File: src/rtl/seq_detect_sched.sv
// Two symbol streams share one 1-2-3 sequence detector through a burst-limited
// round-robin grant; detector state and counters are kept per stream.

module seq_detect_lane #(
    parameter int CNT_W = 8
) (
    input  logic             clk,
    input  logic             rst_n,
    input  logic             acc,
    input  logic             clr,
    input  logic [1:0]       nxt,
    output logic [1:0]       state,
    output logic [CNT_W-1:0] cnt
);
    always_ff @(posedge clk or negedge rst_n) begin
        if (!rst_n) begin
            state <= 2'd0;
            cnt   <= '0;
        end else begin
            if (acc) cnt <= cnt + 1'b1;
            // clear beats a simultaneous accept; the count still advances
            if (clr)      state <= 2'd0;
            else if (acc) state <= nxt;
        end
    end
endmodule

module seq_detect_sched #(
    parameter int BURST = 4,
    parameter int CNT_W = 8
) (
    input  logic             clk,
    input  logic             rst_n,
    input  logic [1:0]       num0,
    input  logic             valid0,
    output logic             ready0,
    input  logic             clr0,
    input  logic [1:0]       num1,
    input  logic             valid1,
    output logic             ready1,
    input  logic             clr1,
    output logic             ans0,
    output logic             ans1,
    output logic             hit,
    output logic [CNT_W-1:0] cnt0,
    output logic [CNT_W-1:0] cnt1
);
    localparam int NUM_LANES = 2;
    localparam logic [3:0] BURST_W = 4'(BURST);

    typedef enum logic [1:0] {S0 = 2'd0, S1 = 2'd1, S2 = 2'd2, DONE = 2'd3} st_t;

    logic [NUM_LANES-1:0]            valid, clr, ready;
    logic [NUM_LANES-1:0][1:0]       num, st;
    logic [NUM_LANES-1:0][CNT_W-1:0] cnt;

    assign valid = {valid1, valid0};
    assign clr   = {clr1, clr0};
    assign num   = {num1, num0};

    // scheduler
    logic       owner, owner_nxt;
    logic [3:0] bc, bc_nxt;

    always_comb begin
        ready     = '0;
        owner_nxt = owner;
        bc_nxt    = bc;
        if (valid[owner] && (bc < BURST_W || !valid[~owner])) begin
            ready[owner] = 1'b1;
            bc_nxt       = (bc == BURST_W) ? BURST_W : 4'(bc + 4'd1);
        end else if (valid[~owner]) begin
            ready[~owner] = 1'b1;
            owner_nxt     = ~owner;
            bc_nxt        = 4'd1;
        end
    end

    always_ff @(posedge clk or negedge rst_n) begin
        if (!rst_n) begin
            owner <= 1'b0;
            bc    <= 4'd0;
        end else begin
            owner <= owner_nxt;
            bc    <= bc_nxt;
        end
    end

    // shared detector next-state, muxed onto whichever stream holds the grant
    logic       sel, any;
    st_t        cur, nxt;
    logic [1:0] sym;
    logic       det;

    assign sel = ready[1];
    assign any = |ready;
    assign cur = st_t'(st[sel]);
    assign sym = num[sel];

    always_comb begin
        nxt = S0;
        case (cur)
            S0:      nxt = (sym == 2'd1) ? S1 : S0;
            S1:      nxt = (sym == 2'd2) ? S2 : (sym == 2'd1) ? S1 : S0;
            S2:      nxt = (sym == 2'd3) ? DONE : (sym == 2'd1) ? S1 : S0;
            default: nxt = DONE;
        endcase
    end

    assign det = any && !clr[sel] && cur == S2 && sym == 2'd3;

    always_ff @(posedge clk or negedge rst_n) begin
        if (!rst_n) hit <= 1'b0;
        else        hit <= det;
    end

    for (genvar i = 0; i < NUM_LANES; i++) begin : g_lane
        seq_detect_lane #(.CNT_W(CNT_W)) u_lane (
            .clk   (clk),
            .rst_n (rst_n),
            .acc   (ready[i]),
            .clr   (clr[i]),
            .nxt   (nxt),
            .state (st[i]),
            .cnt   (cnt[i])
        );
    end

    assign ready0 = ready[0];
    assign ready1 = ready[1];
    assign ans0   = st[0] == DONE;
    assign ans1   = st[1] == DONE;
    assign cnt0   = cnt[0];
    assign cnt1   = cnt[1];
endmodule

File: config.mk
export PLATFORM = asap7
export DESIGN_NAME = seq_detect_sched
export DESIGN_NICKNAME = d
export VERILOG_FILES = /design/src/rtl/seq_detect_sched.sv
export SDC_FILE = /design/constraint.sdc
export NUM_CORES = 1
export LEC_CHECK = 0
export BUFFER_PORTS_ARGS = -buffer_cell BUFx2_ASAP7_75t_R
export CORE_MARGIN = 1.2
export CORE_UTILIZATION = 60
export CORNER = TC
export DETAILED_ROUTE_END_ITERATION = 12
export PLACE_DENSITY = 0.95
export SYNTH_ARGS = -nofsm -noshare
export SYNTH_HDL_FRONTEND = slang
export SYNTH_HIERARCHICAL = 1
export SYNTH_MINIMUM_KEEP_SIZE = 0
export SYNTH_SLANG_ARGS = --single-unit
export TNS_END_PERCENT = 100
File: constraint.sdc
# times in ps, capacitances in fF
create_clock -name clk -period 680 [get_ports clk]
set_input_delay 136 -clock clk [delete_from_list [all_inputs] [get_ports clk]]
set_output_delay 136 -clock clk [all_outputs]
set_load 0.5 [all_outputs]
---- Word level (Yosys, flattened, before mapping) ----
Cells that the tools add are included.
W data, S select, Z words.
cells by class
  add/subtract/negate cells ............... 3
  order comparisons ....................... 6
  equal/unequal tests ..................... 8
  mux-type cells .......................... 27
  bitwise logic cells ..................... 2
  reduce and logical (&&, ||, !) cells .... 15
operators with widths
  operator               count
  $mux W2                12
  $add A8 B1 Y8 const B  2
  $mux W4                3
  $eq A2 B2 Y1 const B   5
  $mux W1                9
  $logic_and A1 B1 Y1    6
  $lt A1 B2 Y1 const B   3
  $pmux W2 S3            1
  $reduce_bool A2 Y1     3
  $add A4 B1 Y4 const B  1
  $eq A2 B1 Y1 const B   2
  $eq A4 B3 Y1 const B   1
  $lt A4 B3 Y1 const B   1
  $demux W1 S1           2
  $ge A1 B1 Y1 const B   2
  $logic_not A1 Y1       2
  $logic_not A2 Y1       1
  $not A1 Y1             2
  $reduce_and A2 Y1      1
  $reduce_or A2 Y1       1
  $logic_or A1 B1 Y1     1
word-level totals
  bits in registers ....................... 26
  input bits .............................. 10
  output and inout bits ................... 21
  logic and storage cells ................. 68

---- Depth between registers and ports, before layout ----
Gate-level depths: netlist (run 1).
  depth after elaboration ................. 15
  mapped depth ............................ 8

---- By module ----
The synthesis (run 1) kept the hierarchy.
modules (own cells, without submodules)
  module            instances  cells each  area an instance (µm²)  sequential area each (µm²)
  seq_detect_lane   2          42          6.707                   3.791
  seq_detect_sched  1          79          9.550                   2.274

---- Least setup slack after synthesis (run 1) ----
No wires, ideal clock.
  path type ............................... input port to flip-flop
  from .................................... input valid0
  to ...................................... register g_lane[1].u_lane.cnt[7]
  setup time .............................. 24.1 ps
  arrival ................................. 349.6 ps
  data required time ...................... 655.9 ps
  slack ................................... 306.3 ps
  cell stages on the path ................. 7
  path buffers ............................ 1
  cells stage by stage .................... BUFx6f > AO21x2 > INVx1 > INVx4 > OR4x2 > OR5x1 > XNOR2x1
between the ends
  longest elaborated chain between the ends .. 6
RTL lines
  element                                     line    source
  start: declaration                          35      input logic valid0,
  $mux W1 (implied by the code) (2 in a row)  69, 72
  $logic_not A1 Y1                            69      if (valid[owner] && (bc < BURST_W || !valid[~owner])) begin
  $logic_or A1 B1 Y1                          69
  $logic_and A1 B1 Y1                         69
  $mux W2 (*)                                 69
  net ready1                                  40      output logic ready1,
  end signal: assignment                      20      if (acc) cnt <= cnt + 1'b1;
  end: declaration                            13      output logic [CNT_W-1:0] cnt
Mark *: on every way through the listed nets, which the timed path passes. The rest lies on a longest branch. The select of a mux whose other input is x is not followed.
A chain may end at the register's enable or synchronous reset.

---- Final worst setup path (run 1) ----
  from .................................... input valid1
  to ...................................... output ready1
between the ends
  longest elaborated chain between the ends .. 6
RTL lines
  element                                     line    source
  start: declaration                          39      input logic valid1,
  $mux W1 (implied by the code) (2 in a row)  69, 72
  $logic_not A1 Y1                            69
  $logic_or A1 B1 Y1                          69
  $logic_and A1 B1 Y1                         69
  $mux W2 (*)                                 69
  end: declaration                            40
Mark *: on every way between the ends. The rest lies on a longest branch, timed or not. The select of a mux whose other input is x is not followed.

==> summary.md, run 1 <==
| Metric | Value |
|---|---|
| Outcome | `finished, final reports clean` |
| Most instantiated cells after synthesis | `INVx1, DFFASRHQNx1, AO21x1` |
| Synthesized area | `between 20 and 25 um2` |
| Final setup violation count | `0` |
| Setup_tns | `0 ps` |
| CTS buffer count | `3` |
| Total of max-cap violations | `0` |
| GRT overflow | `0` |
| Ranking of synthesized cells by area | `DFFASRHQNx1, INVx1, XNOR2x2` |
| RD Place Congestion | `0.4821` |
| Sequential element share of the synthesized area | `42.92%` |
| Worst-Margin Slew | `roughly 110 ps` |
| Clock Skews | `just over 6 ps` |
| Yosys reg bits | `26` |
| Psw | `a little over 80 uW` |
| Library cells used by synthesis | `34` |
| Fin. max-slew vios | `0` |
| Root Driver | `BUFx2` |
| Sw Share | `between 30% and 40%` |
| Worst hold path type | `register to register` |
| Kind of critical path | `input port to primary output` |
| Multi-input logic area | `10.79 um2` |
| N_diodes | `0` |
| Leak pwr | `between 15 and 20 nW` |
| Hpwl dp | `298 um` |
| Nets | `roughly 230` |
| Ys Warns | `34` |
| Pre-Repair DR Iteration Count | `2` |
| Clock buffer depth | `2` |
| Peak supply drop | `~0.0025 V` |
| All-Layer GR Usage | `under 10%` |
| Combinational power share | `roughly half` |
| Post CTS Setup Buffer Count | `0` |
| Max-slew headroom | `64.10%` |
| WL/cell | `between 1 and 1.5 um` |
| Worst-Skew Late Latency | `51 ps` |
| Most common cell in the netlist | `INVx1` |
| Achievable Freq | `roughly 2.3 GHz` |
| Antenna Violating Nets Remaining | `0` |
| Fill count | `179` |
| I/O Pins | `31` |
| DP Area | `~27 um2` |
| Share of total power in the clock network | `slightly below 9%` |
| Final instance area | `approximately 27 um2` |
| Core area | `between 30 and 40 um2` |
| Share of cells above drive strength 1 | `between 30% and 40%` |
| Area share of the largest cell type after synthesis | `a little over two fifths` |
| Flop pwr share | `roughly two fifths` |
| Max Fanout on Critical Path | `14` |
| Tcrit/Tclk final | `around two thirds` |
| Yosys top cell by area | `DFFASRHQNx1` |
| Cells after Synth | `roughly 160` |
| Die Y | `8.586 um` |
| Finished Layout Cells | `about 260` |
| Final hold viol count | `0` |
| Vias in the first global route | `1518` |
| Clock Pin Slew Worst Setup and Hold Paths | `45 ps` |
| Area grow syn2layout | `19.11%` |
| Fin worst setup slack | `between 200 and 250 ps` |
| DRC | `0` |
| Post-cts sizing count | `0` |
| Seq. cell area | `9.856 um2` |
| Clock Sinks | `26` |
| Startpoint type of the worst setup path | `input port` |
| RSZ-0062 raised after global routing | `no` |
| Number of I/O port buffers | `30` |
| Via Count | `between 1.5k and 2k` |
| Placed cells | `257` |
| Synth Flop Type | `DFFASRHQNx1` |
| Hold_buf cts | `0` |
| Num rows | `22` |
| Final Routed Wirelength | `365 um` |
| Asr flop ratio synth | `between 90% and 100%` |
| P per Cell Area | `just under 8000 nW/um2` |
| Initial DRC count | `58` |
| Starting Density | `63.35%` |
| CTS tree | `built` |
| CTS H-tree depth | `1` |
| Required time of the critical path | `between 500 and 600 ps` |
| Crit end category | `primary output` |
| Full die area | `about 74 um2` |
| Pre-CTS setup slack | `237.8 ps` |
| Tmin final | `440.1 ps` |
| Pin count of the biggest net entering global routing | `27` |
| First-pass GRT wire length | `between 600 and 700 um` |
| Worst EP arrival | `between 300 and 400 ps` |
| Vias per cell | `~5.9` |
| Internal power | `between 100 and 150 uW` |
| Die width | `around 8.6 um` |
| Syn_area_per_cell | `roughly 0.14 um2` |
==> layer usage <==
layer	up-vias	wire length (um)	global-route usage, %
M1	608	-	-
M2	808	133	15.02
M3	104	171	11.70
M4	17	44	1.961
M5	0	15	2.269
M6	0	0	0
M7	-	0	0
==> state kept, by name, indices dropped and copies added (netlist names) <==
name,cells
g_lane.u_lane/cnt,16
owner,1
bc,4
hit,1
g_lane.u_lane/state,4
==> cells in the final DEF, fill, tap and decap left out, drive strengths merged <==
master,n
INV,40
BUF,33
DFFASRHQN,26
TIEHI,26
AO21,14
XNOR2,13
AND2,9
OR3,7
AND4,7
NAND2,7
OA21,4
OR4,4
OA211,4
NOR2,3
AND3,3
OAI21,3
OA22,2
AO31,2
AO211,2
OR5,2
AOI21,1
AND5,1
XOR2,1
AOI22,1
AO22,1
AO32,1
==> cell type report <==
class | instances | area share [%]
multi-input cells | 92 | 39.45
flip-flops and latches | 26 | 36.03
repair buffers | 30 | 7.996
inverters | 39 | 6.610
well taps | 44 | 4.691
tie cells | 26 | 4.158
clock buffers | 3 | 0.7996
clock inverters | 1 | 0.2665
==> power groups by stage <==
| stage | logic, mW | clock network, mW | registers [mW] |
|---|---|---|---|
| after floorplan | 0.0838 | 0 | 0.0882 |
| after detailed placement | 0.107 | 0 | 0.0909 |
| after global placement | 0.106 | 0 | 0.0906 |
| after global routing | 0.113 | 0.0201 | 0.0913 |
| final | 0.107 | 0.0186 | 0.0895 |
| after CTS | 0.108 | 0.0188 | 0.0893 |
==> worst paths after layout <==
kind / from / endpoint / slack [ps] / depth (start not counted)
setup reg to reg: bc[2]$_DFFE_PN0P_ / g_lane[1].u_lane/cnt[7]$_DFFE_PN0P_ / 299 / 8
max in group asynchronous: rst_n / g_lane[1].u_lane/state[1]$_DFFE_PN0P_ / 557 / 1
hold / removal: g_lane[0].u_lane/cnt[7]$_DFFE_PN0P_ / g_lane[0].u_lane/cnt[7]$_DFFE_PN0P_ / 66 / 2
setup / recovery: valid1 / ready1 / 240 / 5
hold reg to reg: g_lane[0].u_lane/cnt[7]$_DFFE_PN0P_ / g_lane[0].u_lane/cnt[7]$_DFFE_PN0P_ / 66 / 2
min in group asynchronous: rst_n / owner$_DFFE_PN0P_ / 92 / 1
==> worst max-delay path: stages <==
cell,delay [ps]
BUFx2,35
INVx1,29
AO21x2,41
INVx1,33
BUFx2,28
==> metrics by stage <==
step	hold WS, ps	utilization, %	total power, mW
floorplan	64.57	-	0.1720
global placement	66.38	74.66	0.1964
detailed placement	67.51	74.66	0.1981
CTS	65.73	75.46	0.2158
global route	69.01	75.46	0.2247
finish	65.89	75.46	0.2149
==> logic make-up after synthesis <==
kind of cell,Yosys count,synth area share (%)
compound gates,35,18.35
xor+xnor,14,10.03
buf+inv,42,9.524
flops,26,42.92
other cells,3,0.5714
simple gates,43,18.60
(Power assumes the default switching activity.)
==> run 2, diff against run 1 <==
--- a/config.mk
+++ b/config.mk
@@ -7,10 +7,10 @@
 export LEC_CHECK = 0
 export BUFFER_PORTS_ARGS = -buffer_cell BUFx2_ASAP7_75t_R
 export CORE_MARGIN = 1.2
-export CORE_UTILIZATION = 60
+export CORE_UTILIZATION = 51
 export CORNER = TC
 export DETAILED_ROUTE_END_ITERATION = 12
-export PLACE_DENSITY = 0.95
+export PLACE_DENSITY = 0.87
 export SYNTH_ARGS = -nofsm -noshare
 export SYNTH_HDL_FRONTEND = slang
 export SYNTH_HIERARCHICAL = 1
==> constraint.sdc (replaced) <==
# times in ps, capacitances in fF
create_clock -name clk -period 370 [get_ports clk]
set_input_delay 74 -clock clk [delete_from_list [all_inputs] [get_ports clk]]
set_output_delay 74 -clock clk [all_outputs]
set_load 0.5 [all_outputs]
==> run 2 against run 1 <==
  * Via count is 2.8% higher
  * First-iteration DRC count is 79% lower
  * Clock power is 130% higher
==> summary.md, run 2 (synthesized netlist as in run 1, its figures left out) <==
| Metric | Value |
|---|---|
| Most common cell after layout, fill and taps aside | `INVx1 (unchanged)` |
| Seq. cell area | `9.856 um2 (unchanged)` |
| WL/cell | `1.424 um (was 1.398 um)` |
| Fill count | `231 (was 179)` |
| Starting Density | `53.35% (was 63.35%)` |
| Final setup violation count | `0 (unchanged)` |
| M2 WL | `131 um (was 133 um)` |
| RD Place Congestion | `0.4997 (was 0.4821)` |
| Initial DRC count | `12 (was 58)` |
| Peak supply drop | `0.002978 V (was 0.002515 V)` |
| Via Count | `1580 (was 1537)` |
| P per Cell Area | `14620 nW/um2 (was 7858 nW/um2)` |
| Startpoint type of the worst setup path | `register (was input port)` |
| Largest regs | `g_lane.u_lane/cnt (16), bc (4), g_lane.u_lane/state (4) (unchanged)` |
| CTS H-tree depth | `1 (unchanged)` |
| Pin count of the biggest net entering global routing | `27 (unchanged)` |
| All-Layer GR Usage | `6.207% (was 6.313%)` |
| GRT overflow | `0 (unchanged)` |
| Root Driver | `BUFx2 (unchanged)` |
| Hold_buf cts | `0 (unchanged)` |
| Multi-input logic area | `10.79 um2 (unchanged)` |
| Total of max-cap violations | `0 (unchanged)` |
| CTS buffer count | `3 (unchanged)` |
| Die Y | `9.110 um (was 8.586 um)` |
| Reg2Reg Setup Slack | `17 ps (was 299 ps)` |
| Final core occ | `64.87% (was 75.46%)` |
| Kind of critical path | `register to register (was input port to primary output)` |
| Max-slew headroom | `64.74% (was 64.10%)` |
| Tcrit/Tclk final | `a little over nine tenths` |
| Tmin final | `~350 ps` |
| Vias per cell | `5.874 (was 5.889)` |
| Setup_tns | `0 ps (unchanged)` |
| Leak pwr | `18.11 nW (was 17.47 nW)` |
| Num rows | `24 (was 22)` |
| Reg2Reg Depth | `8 (unchanged)` |
| Number of I/O port buffers | `30 (unchanged)` |
| Vias in the first global route | `1584 (was 1518)` |
| Outcome | `finished, final reports clean (unchanged)` |
| Share of cells above drive strength 1 | `39.37% (was 38.25%)` |
| Crit end category | `register (was primary output)` |
| Hpwl dp | `307.7 um (was 298 um)` |
| Die width | `9.110 um (was 8.586 um)` |
| I/O Pins | `31 (unchanged)` |
| Worst-Skew Late Latency | `51 ps (about the same)` |
| WL M3 | `186 um (was 171 um)` |
| Wire length on M4 | `42 um (was 44 um)` |
| Required time of the critical path | `405 ps (was 544 ps)` |
| Largest register FFs | `16 (unchanged)` |
| Pre-Repair DR Iteration Count | `2 (unchanged)` |
| Worst EP arrival | `388 ps (was 304 ps)` |
| CTS tree | `built (unchanged)` |
| Worst-Margin Slew | `112.8 ps (was 114.9 ps)` |
| First-pass GRT wire length | `654 um (was 632 um)` |
| Nets | `232 (was 228)` |
| Clock Sinks | `26 (unchanged)` |
| Antenna Violating Nets Remaining | `0 (unchanged)` |
| Fin. max-slew vios | `0 (unchanged)` |
| Post CTS Setup Buffer Count | `0 (unchanged)` |
| Full die area | `82.99 um2 (was 73.72 um2)` |
| Area grow syn2layout | `21.59% (was 19.11%)` |
| Worst hold path type | `input port to async pin (was register to register)` |
| Clock Skews | `4.577 ps (was 6.237 ps)` |
| Achievable Freq | `2.832 GHz` |
| Clock buffer depth | `2 (unchanged)` |
| N_diodes | `0 (unchanged)` |
| Final hold viol count | `0 (unchanged)` |
| Clock Pin Slew Worst Setup and Hold Paths | `44 ps (was 45 ps)` |
| Core area | `43.04 um2 (was 36.25 um2)` |
| Most frequent cells in the layout | `INVx1, BUFx2, DFFASRHQNx1, TIEHIx1, AO21x1 (unchanged)` |
| Final Routed Wirelength | `383 um (was 365 um)` |
| Max Fanout on Critical Path | `6 (was 14)` |
| Most flop-heavy register | `g_lane.u_lane/cnt (unchanged)` |
| DRC | `0 (unchanged)` |
| RSZ-0062 raised after global routing | `no (unchanged)` |
| Post-cts sizing count | `0 (unchanged)` |
[run 2: area by class of cell]
class | count | share of cell area [%]
multi-input cells | 92 | 38.64
flip-flops and latches | 26 | 35.30
repair buffers | 34 | 9.086
inverters | 39 | 6.475
well taps | 48 | 5.013
tie cells | 26 | 4.073
clock buffers | 4 | 1.410
[run 2: metal layers]
layer	track usage (%)	part of all wire, %
M7	0	0
M4	2.245	11
M5	2.553	5.5
M3	12.65	49
M2	12.79	34
M6	0	0
[run 2: worst max-delay path, stage by stage (launching register included)]
cell	delay [ps]
DFFASRHQNx1	70
AND2x4	30
XNOR2x2	42
AO21x2	28
INVx1	26
INVx4	16
OR4x2	56
OR5x1	55
XNOR2x1	14
[run 2: final timing paths]
kind	from	to
setup reg to reg	bc[2]$_DFFE_PN0P_	g_lane[1].u_lane/cnt[7]$_DFFE_PN0P_
hold reg to reg	g_lane[0].u_lane/cnt[7]$_DFFE_PN0P_	g_lane[0].u_lane/cnt[7]$_DFFE_PN0P_
setup / recovery	bc[2]$_DFFE_PN0P_	g_lane[1].u_lane/cnt[7]$_DFFE_PN0P_
hold / removal	rst_n	g_lane[0].u_lane/cnt[6]$_DFFE_PN0P_
max in group asynchronous	rst_n	bc[3]$_DFFE_PN0P_
min in group clk	clr0	g_lane[0].u_lane/state[0]$_DFFE_PN0P_
[run 2: per-stage QoR]
stage | area, um2 | hold WS, ps | cells | setup WS, ps | power, mW
finish | 27.92 | 30.24 | 269 | 16.87 | 0.4082
detailed placement | 27.53 | 66.18 | 265 | 22.62 | 0.3705
CTS | 27.92 | 32.38 | 269 | 17.86 | 0.4105
global route | 27.92 | 31.55 | 269 | 6.844 | 0.4280
global placement | 27.53 | 65.47 | 265 | 27.40 | 0.3671
floorplan | 23.97 | 52.84 | 186 | 9.556 | 0.3160
[run 2: where the power goes]
| part | internal [mW] | switching [mW] |
|---|---|---|
| Sequential | 0.128 | 0.0340 |
| Combinational | 0.113 | 0.0909 |
| Clock | 0.0175 | 0.0247 |
==> run 3, diff against run 2 <==
--- a/config.mk
+++ b/config.mk
@@ -5,12 +5,12 @@
 export SDC_FILE = /design/constraint.sdc
 export NUM_CORES = 1
 export LEC_CHECK = 0
-export BUFFER_PORTS_ARGS = -buffer_cell BUFx2_ASAP7_75t_R
 export CORE_MARGIN = 1.2
-export CORE_UTILIZATION = 51
+export CORE_UTILIZATION = 56
 export CORNER = TC
 export DETAILED_ROUTE_END_ITERATION = 12
-export PLACE_DENSITY = 0.87
+export DONT_BUFFER_PORTS = 1
+export PLACE_DENSITY = 0.86
 export SYNTH_ARGS = -nofsm -noshare
 export SYNTH_HDL_FRONTEND = slang
 export SYNTH_HIERARCHICAL = 1
==> run 3 against run 2 <==
  * Via count down 2.5%
  * Core utilization grew 0.53 points
  * Sequential power about the same
  * Maximum frequency about the same
  * Register-to-register slack is essentially flat
  * First-iteration DRC count grew to 2.8 times the previous value
  * Clock power shrank 2%
  * Combinational power shrank 15%
  * Count of clock-buffer cells in the layout unchanged
  * Final cell count fell by 12%
==> summary.md, run 3 (synthesized netlist as in run 1, its figures left out) <==
| Metric | Value |
|---|---|
| Outcome | `finished, final reports clean (unchanged)` |
| Multi-input logic area | `10.79 um2 (unchanged)` |
| WL/cell | `1.662 um (was 1.424 um)` |
| Die Y | `8.803 um (was 9.110 um)` |
| Most frequent cells in the layout | `INVx1, DFFASRHQNx1, TIEHIx1 (was INVx1, BUFx2, DFFASRHQNx1, TIEHIx1, AO21x1)` |
| M3 usage | `13.23% (was 12.65%)` |
| DP Area | `25.19 um2 (was 27.53 um2)` |
| Pre-Repair DR Iteration Count | `2 (unchanged)` |
| Clock buffer depth | `2 (unchanged)` |
| DRC | `0 (unchanged)` |
| Seq. cell area | `9.856 um2 (unchanged)` |
| Largest register FFs | `16 (unchanged)` |
| Setup_tns | `0 ps (unchanged)` |
| Post-cts sizing count | `0 (unchanged)` |
| Startpoint type of the worst setup path | `register (unchanged)` |
| Fill count | `220 (was 231)` |
| Total of max-cap violations | `0 (unchanged)` |
| Pin count of the biggest net entering global routing | `27 (unchanged)` |
| Finished Layout Cells | `237 (was 269)` |
| Final setup violation count | `0 (unchanged)` |
| Crit end category | `register (unchanged)` |
| Kind of critical path | `register to register (unchanged)` |
| Reg2Reg Capture Point | `g_lane[1].u_lane/cnt[7]$_DFFE_PN0P_ (unchanged)` |
| Placed cells | `232 (was 265)` |
| Hold wc startpoint | `valid1` |
| Reg2Reg Setup Slack | `17 ps (about the same)` |
| First-pass GRT wire length | `652 um (was 654 um)` |
| Root Driver | `BUFx2 (unchanged)` |
| Worst hold path type | `input port to register (was input port to async pin)` |
| Core area | `39.23 um2 (was 43.04 um2)` |
| Num rows | `23 (was 24)` |
| Full die area | `77.49 um2 (was 82.99 um2)` |
| CTS tree | `built (unchanged)` |
| Achievable Freq | `2.831 GHz (was 2.832 GHz)` |
| Required time of the critical path | `406 ps (was 405 ps)` |
| Area grow syn2layout | `11.75% (was 21.59%)` |
| Share of cells above drive strength 1 | `29.84% (was 39.37%)` |
| Largest regs | `g_lane.u_lane/cnt (16), bc (4), g_lane.u_lane/state (4) (unchanged)` |
| Max-slew headroom | `65.53% (was 64.74%)` |
| CTS H-tree depth | `1 (unchanged)` |
| Hold-critical path depth | `1` |
| Most flop-heavy register | `g_lane.u_lane/cnt (unchanged)` |
| Starting Density | `58.53% (was 53.35%)` |
| All-Layer GR Usage | `6.517% (was 6.207%)` |
| Final hold viol count | `0 (unchanged)` |
| Clock Sinks | `26 (unchanged)` |
| Fin. max-slew vios | `0 (unchanged)` |
| Worst-Skew Late Latency | `51 ps (about the same)` |
| RSZ-0062 raised after global routing | `no (unchanged)` |
| Final Routed Wirelength | `394 um (was 383 um)` |
| RD Place Congestion | `0.5099 (was 0.4997)` |
| GRT M2 Usage | `13.51% (was 12.79%)` |
| Clock Pin Slew Worst Setup and Hold Paths | `42 ps (was 44 ps)` |
| GR peak layer | `M2 (unchanged)` |
| GRT overflow | `0 (unchanged)` |
| P per Cell Area | `14740 nW/um2 (was 14620 nW/um2)` |
| R2R Path Start | `bc[2]$_DFFE_PN0P_ (unchanged)` |
| Hpwl dp | `316.4 um (was 307.7 um)` |
| Number of I/O port buffers | `0 (was 30)` |
| Tmin final | `353.2 ps (was 353.1 ps)` |
| Hold Path End | `owner$_DFFE_PN0P_` |
| Worst hold slack | `22.13 ps (was 30.24 ps)` |
| Worst-Margin Slew | `110.3 ps (was 112.8 ps)` |
| Reg2Reg Depth | `8 (unchanged)` |
| Worst EP arrival | `390 ps (was 388 ps)` |
| Post CTS Setup Buffer Count | `0 (unchanged)` |
| Leak pwr | `15.80 nW (was 18.11 nW)` |
| CTS buffer count | `3 (unchanged)` |
| Die width | `8.803 um (was 9.110 um)` |
| Antenna Violating Nets Remaining | `0 (unchanged)` |
| Most common cell after layout, fill and taps aside | `INVx1 (unchanged)` |
| Peak supply drop | `0.004796 V (was 0.002978 V)` |
| I/O Pins | `31 (unchanged)` |
| Vias in the first global route | `1423 (was 1584)` |
| Initial DRC count | `34 (was 12)` |
| Final instance area | `25.66 um2 (was 27.92 um2)` |
| Final Power | `378.2 uW (was 408.2 uW)` |
| Via Count | `1540 (was 1580)` |
| Clock Skews | `5.181 ps (was 4.577 ps)` |
| Global-route M4 utilization | `2.825% (was 2.245%)` |
| Nets | `202 (was 232)` |
| Vias per cell | `6.498 (was 5.874)` |
| N_diodes | `0 (unchanged)` |
| Tcrit/Tclk final | `95.46% (was 95.44%)` |
| Max Fanout on Critical Path | `6 (unchanged)` |
## run 3: changes by cell type in the layout (fill, tap and decap cells not counted), sizes merged
cell / delta
BUF: -30
## run 3: stage by stage
step	setup WS, ps	util, %
2_1_floorplan	9.556	-
3_3_place_gp	24.36	64.21
3_5_place_dp	17.40	64.21
4_1_cts	17.63	65.40
5_1_grt	8.250	65.40
6_report	16.81	65.40
## run 3: where the power goes
group | total (mW) | internal, mW | switching [mW] | leakage (nW)
clock | 0.0412 | 0.0175 | 0.0238 | 0.443
combinational | 0.174 | 0.0904 | 0.0839 | 10.9
sequential | 0.163 | 0.128 | 0.0349 | 4.46
total | 0.378 | 0.236 | 0.143 | 15.8
## run 3: layout make-up
type                            count  share of cell area, %
Multi-Input combinational cell     92                  42.05
Sequential cell                    26                  38.41
Inverter                           39                  7.045
Tap cell                           46                  5.227
Tie cell                           26                  4.432
Clock buffer                        4                  1.534
Timing Repair Buffer                4                  1.307
## run 3: worst max-delay path, stage by stage (launching register included)
cell and delay, ps:
DFFASRHQNx1 70, AND2x4 30, XNOR2x2 42, AO21x2 28, INVx1 26, INVx4 16, OR4x2 56, OR5x1 55
XNOR2x1 15
## run 3: metal layers
layer / wire, um / part of all wire [%] / up-vias
M1: - / - / 559
M2: 133 / 34 / 854
M4: 49 / 12 / 19
M5: 18 / 4.6 / 0
M7: 0 / 0 / -
M3: 193 / 49 / 108
M6: 0 / 0 / 0
## run 3: worst max-delay path by stage
stage	from	endpoint	slack, ps
4_1_cts	bc[2]$_DFFE_PN0P_	g_lane[1].u_lane/cnt[7]$_DFFE_PN0P_	18
2_1_floorplan	bc[2]$_DFFE_PN0P_	g_lane[1].u_lane/cnt[7]$_DFFE_PN0P_	10
6_report	bc[2]$_DFFE_PN0P_	g_lane[1].u_lane/cnt[7]$_DFFE_PN0P_	17
3_5_place_dp	bc[2]$_DFFE_PN0P_	g_lane[1].u_lane/cnt[7]$_DFFE_PN0P_	17
3_3_place_gp	bc[2]$_DFFE_PN0P_	g_lane[1].u_lane/cnt[7]$_DFFE_PN0P_	24
5_1_grt	bc[3]$_DFFE_PN0P_	g_lane[1].u_lane/cnt[7]$_DFFE_PN0P_	8
## run 3: timing repair
item / CTS / global route
hold buffers: 1 / 0
endpoints found under the hold margin: 26 / 0
setup endpoints to repair: 0 / 0
